**src/rtl/vram_port_arbiter.sv**
```systemverilog
// ----------------------------------------------------------------------------
// vram_port_arbiter
//
// Shares the 32-bit CPU-side port of the dual-port VRAM between three
// requesters: the CPU bus, the DMA engine and a built-in fill engine that
// writes a constant word pattern over a range of VRAM words.
//
// Grant selection is combinational from the live requests and registered
// arbitration state, so an ack and the VRAM command appear in the same cycle.
// The VRAM captures the command on the next clock edge and returns read data
// one cycle later. That data is flagged by the requester's own rdvalid.
//
// Ports
//   clk, reset_n                       clock, asynchronous active-low reset
//   cpu_req/addr/wrdata/bytesel/wren   CPU request, held until cpu_ack
//   cpu_ack, cpu_rdvalid               CPU accept strobe, read-data-valid
//   dma_req/addr/wrdata/bytesel/wren   DMA request, held until dma_ack
//   dma_ack, dma_rdvalid               DMA accept strobe, read-data-valid
//   rddata                             shared read data (qualify with *_rdvalid)
//   fill_start/addr/len/data           fill launch pulse and its parameters
//   fill_busy, fill_done               fill running / one-cycle completion pulse
//   vram_addr/wrdata/bytesel/wren      command to VRAM port 1
//   vram_rddata                        VRAM port 1 read data (1-cycle latency)
// ----------------------------------------------------------------------------
module vram_port_arbiter #(
    parameter int ADDR_W     = 12,
    parameter int STARVE_MAX = 8
) (
    input  logic              clk,
    input  logic              reset_n,
    input  logic              cpu_req,
    input  logic [ADDR_W-1:0] cpu_addr,
    input  logic [31:0]       cpu_wrdata,
    input  logic [3:0]        cpu_bytesel,
    input  logic              cpu_wren,
    output logic              cpu_ack,
    output logic              cpu_rdvalid,
    input  logic              dma_req,
    input  logic [ADDR_W-1:0] dma_addr,
    input  logic [31:0]       dma_wrdata,
    input  logic [3:0]        dma_bytesel,
    input  logic              dma_wren,
    output logic              dma_ack,
    output logic              dma_rdvalid,
    output logic [31:0]       rddata,
    input  logic              fill_start,
    input  logic [ADDR_W-1:0] fill_addr,
    input  logic [ADDR_W:0]   fill_len,
    input  logic [31:0]       fill_data,
    output logic              fill_busy,
    output logic              fill_done,
    output logic [ADDR_W-1:0] vram_addr,
    output logic [31:0]       vram_wrdata,
    output logic [3:0]        vram_bytesel,
    output logic              vram_wren,
    input  logic [31:0]       vram_rddata
);

    localparam int SW = $clog2(STARVE_MAX + 1);
    localparam logic [SW-1:0]     STARVE_LIM = SW'(STARVE_MAX);
    localparam logic [SW-1:0]     STARVE_ONE = SW'(1);
    localparam logic [ADDR_W-1:0] ADDR_ONE   = ADDR_W'(1);
    localparam logic [ADDR_W:0]   REM_ONE    = (ADDR_W + 1)'(1);

    typedef enum logic [1:0] {
        FILL_IDLE = 2'd0,
        FILL_RUN  = 2'd1,
        FILL_DONE = 2'd2
    } fill_state_e;

    fill_state_e       fill_state_q;
    logic [ADDR_W-1:0] fill_addr_q;
    logic [ADDR_W:0]   fill_rem_q;
    logic [31:0]       fill_data_q;
    logic              fill_busy_q;
    logic              fill_done_q;

    logic              rr_q, rr_d;          // 0: DMA preferred, 1: fill preferred
    logic [SW-1:0]     starve_q, starve_d;  // saturating denied-cycle count
    logic              cpu_rdvalid_q;
    logic              dma_rdvalid_q;

    logic              fill_req_s;
    logic              other_pend_s;
    logic              starved_s;
    logic              gnt_cpu_s;
    logic              gnt_dma_s;
    logic              gnt_fill_s;

    // Grant selection: CPU first unless the DMA/fill side has starved; DMA vs fill by round-robin.
    always_comb begin
        fill_req_s   = (fill_state_q == FILL_RUN);
        other_pend_s = dma_req | fill_req_s;
        starved_s    = (starve_q >= STARVE_LIM);
        gnt_cpu_s    = 1'b0;
        gnt_dma_s    = 1'b0;
        gnt_fill_s   = 1'b0;
        if (!reset_n) begin
            // Nothing is granted while reset is held, keeping the VRAM port quiet.
            gnt_cpu_s = 1'b0;
        end else if (cpu_req && !(other_pend_s && starved_s)) begin
            gnt_cpu_s = 1'b1;
        end else if (dma_req && (!fill_req_s || !rr_q)) begin
            gnt_dma_s = 1'b1;
        end else if (fill_req_s) begin
            gnt_fill_s = 1'b1;
        end else begin
            gnt_cpu_s = 1'b0;
        end
    end

    // VRAM command mux: granted requester's fields, all zero when idle.
    always_comb begin
        vram_addr    = {ADDR_W{1'b0}};
        vram_wrdata  = 32'h0000_0000;
        vram_bytesel = 4'h0;
        vram_wren    = 1'b0;
        if (gnt_cpu_s) begin
            vram_addr    = cpu_addr;
            vram_wrdata  = cpu_wrdata;
            vram_bytesel = cpu_bytesel;
            vram_wren    = cpu_wren;
        end else if (gnt_dma_s) begin
            vram_addr    = dma_addr;
            vram_wrdata  = dma_wrdata;
            vram_bytesel = dma_bytesel;
            vram_wren    = dma_wren;
        end else if (gnt_fill_s) begin
            vram_addr    = fill_addr_q;
            vram_wrdata  = fill_data_q;
            vram_bytesel = 4'hF;
            vram_wren    = 1'b1;
        end else begin
            vram_wren    = 1'b0;
        end
    end

    // Next arbitration state: pointer flips on every DMA/fill grant, starvation count clears on one.
    always_comb begin
        rr_d     = rr_q ^ (gnt_dma_s | gnt_fill_s);
        starve_d = starve_q;
        if (gnt_dma_s || gnt_fill_s) begin
            starve_d = {SW{1'b0}};
        end else if (other_pend_s && !starved_s) begin
            starve_d = starve_q + STARVE_ONE;
        end else begin
            starve_d = starve_q;
        end
    end

    // Arbitration state and read-valid flags (data returns one cycle after a read ack).
    always_ff @(posedge clk or negedge reset_n) begin
        if (!reset_n) begin
            rr_q          <= 1'b0;
            starve_q      <= {SW{1'b0}};
            cpu_rdvalid_q <= 1'b0;
            dma_rdvalid_q <= 1'b0;
        end else begin
            rr_q          <= rr_d;
            starve_q      <= starve_d;
            cpu_rdvalid_q <= gnt_cpu_s & ~cpu_wren;
            dma_rdvalid_q <= gnt_dma_s & ~dma_wren;
        end
    end

    // Fill sequencer: latch parameters, issue one full-word write per grant, pulse done.
    always_ff @(posedge clk or negedge reset_n) begin
        if (!reset_n) begin
            fill_state_q <= FILL_IDLE;
            fill_addr_q  <= {ADDR_W{1'b0}};
            fill_rem_q   <= {(ADDR_W + 1){1'b0}};
            fill_data_q  <= 32'h0000_0000;
            fill_busy_q  <= 1'b0;
            fill_done_q  <= 1'b0;
        end else begin
            fill_done_q <= 1'b0;
            case (fill_state_q)
                FILL_IDLE: begin
                    if (fill_start) begin
                        fill_addr_q <= fill_addr;
                        fill_rem_q  <= fill_len;
                        fill_data_q <= fill_data;
                        if (fill_len == {(ADDR_W + 1){1'b0}}) begin
                            fill_state_q <= FILL_DONE;
                            fill_done_q  <= 1'b1;
                        end else begin
                            fill_state_q <= FILL_RUN;
                            fill_busy_q  <= 1'b1;
                        end
                    end else begin
                        fill_state_q <= FILL_IDLE;
                    end
                end
                FILL_RUN: begin
                    if (gnt_fill_s) begin
                        // Address wraps naturally at the top of VRAM.
                        fill_addr_q <= fill_addr_q + ADDR_ONE;
                        fill_rem_q  <= fill_rem_q - REM_ONE;
                        if (fill_rem_q == REM_ONE) begin
                            fill_state_q <= FILL_DONE;
                            fill_busy_q  <= 1'b0;
                            fill_done_q  <= 1'b1;
                        end else begin
                            fill_state_q <= FILL_RUN;
                        end
                    end else begin
                        fill_state_q <= FILL_RUN;
                    end
                end
                FILL_DONE: begin
                    fill_state_q <= FILL_IDLE;
                end
                default: begin
                    fill_state_q <= FILL_IDLE;
                    fill_busy_q  <= 1'b0;
                end
            endcase
        end
    end

    assign cpu_ack     = gnt_cpu_s;
    assign dma_ack     = gnt_dma_s;
    assign cpu_rdvalid = cpu_rdvalid_q;
    assign dma_rdvalid = dma_rdvalid_q;
    assign rddata      = vram_rddata;
    assign fill_busy   = fill_busy_q;
    assign fill_done   = fill_done_q;

endmodule

```
**config.mk**
```make
export PLATFORM = asap7
export DESIGN_NAME = vram_port_arbiter
export DESIGN_NICKNAME = d
export VERILOG_FILES = /design/src/rtl/vram_port_arbiter.sv
export SDC_FILE = /design/constraint.sdc
export NUM_CORES = 1
export LEC_CHECK = 0
export ABC_AREA = 1
export BUFFER_PORTS_ARGS = -buffer_cell BUFx2_ASAP7_75t_R
export CAP_MARGIN = 0
export CELL_PAD_IN_SITES_DETAIL_PLACEMENT = 1
export CELL_PAD_IN_SITES_GLOBAL_PLACEMENT = 1
export CORE_ASPECT_RATIO = 1.75
export CORE_MARGIN = 3
export CORE_UTILIZATION = 36
export CORNER = WC
export CTS_CLUSTER_DIAMETER = 5
export CTS_CLUSTER_SIZE = 16
export DETAILED_ROUTE_END_ITERATION = 12
export PLACE_DENSITY_LB_ADDON = 0.1
export SETUP_SLACK_MARGIN = 50.0
export SLEW_MARGIN = 20
export SYNTH_ARGS = -nofsm -noshare
export SYNTH_HDL_FRONTEND = slang
export SYNTH_SLANG_ARGS = --single-unit
```
**constraint.sdc**
```tcl
# times in ps, capacitances in fF
create_clock -name clk -period 640 [get_ports clk]
set_input_delay 128 -clock clk [delete_from_list [all_inputs] [get_ports clk]]
set_output_delay 128 -clock clk [all_outputs]
set_load 2 [all_outputs]
```
Word-level counts from Yosys, hierarchy flattened
Cells that the tools add are included.
Widths: inputs -> output; s select.
Storage, ports and cells
  word-level logic and storage cells: 90
  register bits after elaboration: 68
  output and inout bits: 87
Cells by class
  eq/ne operators: 7
  add/subtract/negate cells: 3
  magnitude comparators: 1
  reductions and logical operators: 17
  bitwise gates (word level): 8
  mux-type cells: 44
Operators with widths (number)
  $mux 32: 3
  $mux 12: 5
  $mux 13: 2
  $pmux 13 s2: 1
  $pmux 12 s2: 1
  $mux 1: 20
  $mux 4: 5
  $eq 13x1->1 const B: 1
  $logic_not 13->1: 1
  $sub 13x1->13 const B: 1
  $add 12x1->12 const B: 1
  $mux 2: 4
  $reduce_and 5->1: 1
  $add 4x1->4 const B: 1
  $ge 4x4->1 const B: 1
  $logic_and 1x1->1: 4
  $logic_not 1->1: 4
  $ne 2x1->1 const B: 2
  $ne 2x2->1 const B: 2
  $pmux 2 s2: 1
  $reduce_bool 2->1: 2
  $not 1->1: 3
  $pmux 1 s3: 1
  $reduce_and 3->1: 1
  other kinds (9): 12

Longest topological paths before layout
  word-level depth: 10
  mapped depth: 11
  depth with buffers taken out: 9

Worst setup path before layout
Ideal clock, no wire load.
  kind: flip-flop to output port
  start point: reg fill_state_q[0]
  end point: out vram_wrdata[17]
  slack: 53.7 ps
  required time: 512.0 ps
  cell stages (with the launch flop): 11
  arrival time: 458.3 ps
  path through: DFFASRHQNx1 -> INVx2 -> NAND2x2 -> NAND2x1 -> AOI21x1 -> NOR2x1 -> INVx2 -> BUFx6f -> BUFx6f -> NOR2x1 -> OR3x1
On the way
  longest elaborated chain between the ends: 10
  elaborated cells between the ends (all ways): 20
Ends and longest elaborated chain
  start: declaration: line 71  | fill_state_e fill_state_q;
  start signal: assignment: line 169  | fill_state_q <= FILL_IDLE;
  start signal: assignment: line 184  | fill_state_q <= FILL_DONE;
  start signal: assignment: line 187  | fill_state_q <= FILL_RUN;
  $eq 2x1->1 (*): line 92  | fill_req_s = (fill_state_q == FILL_RUN);
  $logic_not 1->1 or $or 1x1->1 (tied branches): line 103, 93
  $logic_or 1x1->1 or $logic_and 1x1->1 (tied branches): line 103, 101
  $logic_and 1x1->1 or $logic_not 1->1 (tied branches): line 103, 101
  $mux 1 or $logic_and 1x1->1 (tied branches): line 103, 101
  $mux 1: line 101  | end else if (cpu_req && !(other_pend_s && starved_s)) begin
  $mux 1: line 98  | if (!reset_n) begin
  $mux 32: line 128  | end else if (gnt_fill_s) begin
  $mux 32: line 123  | end else if (gnt_dma_s) begin
  $mux 32 (*): line 118  | if (gnt_cpu_s) begin
  end: declaration: line 53  | output logic [31:0] vram_wrdata,
Every way passes the cells marked *; elsewhere a longest branch is shown, timed or not.

==> out/qor.yml <==
yosysMostFrequentCell: "NOR2x1"
grt_overflow: 0
layout.cells.non_filler: 1010
grt_pass1_vias: 6410
drc: 0
clockBufferDepth: 2
port_buffers: 214
setup_slack_ps: -15.5
dp.cells: 969
start_kind: "register"
place_congestion: 0.542
p_seq_share_pct: 35.0
yosys_warnings: 1
synth_top_area_share_pct: 34.8
syn_area_per_cell_um2: 0.120
combPwrFrac_pct: 51.1
period_minus_slack_ps: 655
multi_input_area_um2: 41.1
clock_latency_ps: 93
die_width_um: 16.8
sw_frac_of_total_pct: 39.2
synth_area_leaders: "DFFASRHQNx1, NOR2x1, AND3x1, AO21x1, BUFx2"
required_ps: 512
slowest_delay_ps: 111
status: "complete, but fails checks"
fp-row-count: 68
ys_seq_area_share_pct: 34.8
leakagePower_nw: 1080
critPathKind: "register to output port"
p_int_uw: 329
p_switching_uw: 213
layout.nets: 1061
core_um2: 196
hp-class: "input port to register"
cts_max_level: 3
yosys.area.top_type: "DFFASRHQNx1"
finalInstanceArea_um2: 97.9
worstPathMaxFanout: 16
finalSetupViolCount: 39
synthFlopType: "DFFASRHQNx1"
viasPerCell: 6.33
relSlewSlack_pct: 28.9
place_hpwl_um: 2170
ctsRootBufferMaster: "BUFx4"
ys_ff_latch: 67
firstDrtPassIters: 4
hold_violations: 0
drt_iter0_drc: 102
grt_pass1_wl_um: 3890
p_clk_share_pct: 13.9
num_io_pins: 279
post_route_cells_drive_above_1_share_pct: 35.7
crit_buf_inv: 3
grt_usage_pct: 7.54
fill_cells: 1494
area_growth_pct: 34.1
numCtsBuffers: 9
path_clk_slew_ps: 36
regArea_um2: 25.4
grt_max_degree: 85
slew_violations: 0
netlist_top_cells_count: "NOR2x1, AND3x1, DFFASRHQNx1"
num_antenna_cells: 0
syn-cell-area_um2: 73.0
holdBufCountCts: 0
crit_path_top_delay_cell: "DFFASRHQNx1"
maxCapViolCount: 0
path_delay_family: "simple AND/OR/NAND/NOR gates"
failed_checks: "negative setup slack"
wl_um: 2710
rsz0062_at_grt: "yes"
crit_path_end_kind: "output port"
fin_worst_skew_ps: 6.05
async_flop_share_pct: 100
synth_cells: 609
die_h_um: 24.8
ant_nets: 0
min_period_over_period_pct: 102
synth_cell_types: 29
power_density_nw_per_um2: 5540
ir_worst_vdd_mv: 1.66
worstMarginPinSlew_ps: 228
start_util_pct: 37.2
cts_sinks: 67
cp_cell_sequence: "NAND2x2 -> OAI21x1 -> NAND2x1 -> NOR2x1 -> INVx3 -> BUFx12f -> NOR2x1 -> OR3x1 -> BUFx2"
crit_top_cell: "NOR2x1"
cp.arrival_ps: 527
fmax_mhz: 1530
dieArea_um2: 416
placed_area_um2: 91.7
cts_tree: "done"
wl_per_cell_um: 2.69
via_count: 6398
[registers in the layout (all words and copies together) (netlist names)]
register	count
fill_data_q	32
fill_rem_q	13
fill_addr_q	12
starve_q	4
cpu_rdvalid	1
dma_rdvalid	1
fill_busy	1
fill_done	1
fill_state_q	1
rr_q	1
[routing by layer]
layer  routed length [µm]  global-route usage, %  vias up
M5                    215                   4.01       24
M3                   1180                   13.8      382
M2                    909                   14.0     3398
M6                      6                  0.234        0
M4                    407                   5.30      127
M1                      -                      -     2467
M7                      0                      0        -
[placed cells by master, fill, tap and decap left out, types with 12 or more instances in the layout]
cell type,instances
BUFx2,205
OAI21x1,16
TIEHIx1,67
AO21x1,66
DFFASRHQNx1,67
INVx1,35
AND2x2,12
NOR2x1,99
NAND2x1,31
AND3x1,90
OR3x1,48
AOI21x1,20
BUFx3,30
[worst paths after layout]
check	start	end	slack, ps	cells past startpoint
min in group asynchronous	reset_n	fill_rem_q[5]	73	2
max in group asynchronous	reset_n	fill_data_q[18]	344	3
worst min register to register	fill_rem_q[3]	fill_rem_q[3]	88	1
worst max-delay path	fill_done	vram_addr[6]	-15	9
worst min-delay path	cpu_wren	cpu_rdvalid	47	2
worst max register to register	fill_state_q[0]	fill_rem_q[10]	91	11
[power groups by stage]
stage          combinational, mW  sequential [mW]  clock (mW)
5_1_grt                    0.294            0.193      0.0798
3_3_place_gp               0.251            0.192           0
3_5_place_dp               0.255            0.193           0
6_report                   0.277            0.190      0.0752
2_1_floorplan              0.202            0.186           0
4_1_cts                    0.268            0.190      0.0767
[stage by stage]
stage	hold slack [ps]	utilization (%)	setup TNS, ps	total power [mW]	setup slack [ps]
global placement	85.2	46.7	0	0.442	15.5
detailed placement	85.8	46.7	0	0.447	13.4
finish	46.9	49.9	-339	0.543	-15.5
floorplan	81.4	-	0	0.388	53.7
global route	39.6	49.9	-1634	0.567	-42.0
CTS	42.8	48.7	-545	0.535	-19.0
[layout make-up]
class / instances / share of cell area (%)
Multi-Input combinational cell: 432 / 42.0
Sequential cell: 67 / 25.9
Timing Repair Buffer: 252 / 21.1
Tap cell: 136 / 4.05
Tie cell: 67 / 2.99
Inverter: 40 / 1.97
Clock buffer: 12 / 1.56
Clock inverter: 4 / 0.357
[cells by family (layout without fill, tap and decap cells)]
family	after synthesis	in the layout	synth area share, %
buffers and inverters	111	308	9.89
other	1	67	0.0599
AO/OA/AOI/OAI	123	123	17.4
flip-flops	67	67	34.8
AND/OR/NAND/NOR	301	303	36.5
XOR/XNOR	6	6	1.32
[what timing repair did]
action	in CTS	in global routing
cloned	4	4
endpoints found under the hold margin	0	0
pin swaps	5	9
setup endpoints to repair	51	52
setup buffers	8	9
gates resized for setup	31	43
(Power assumes the default switching activity.)
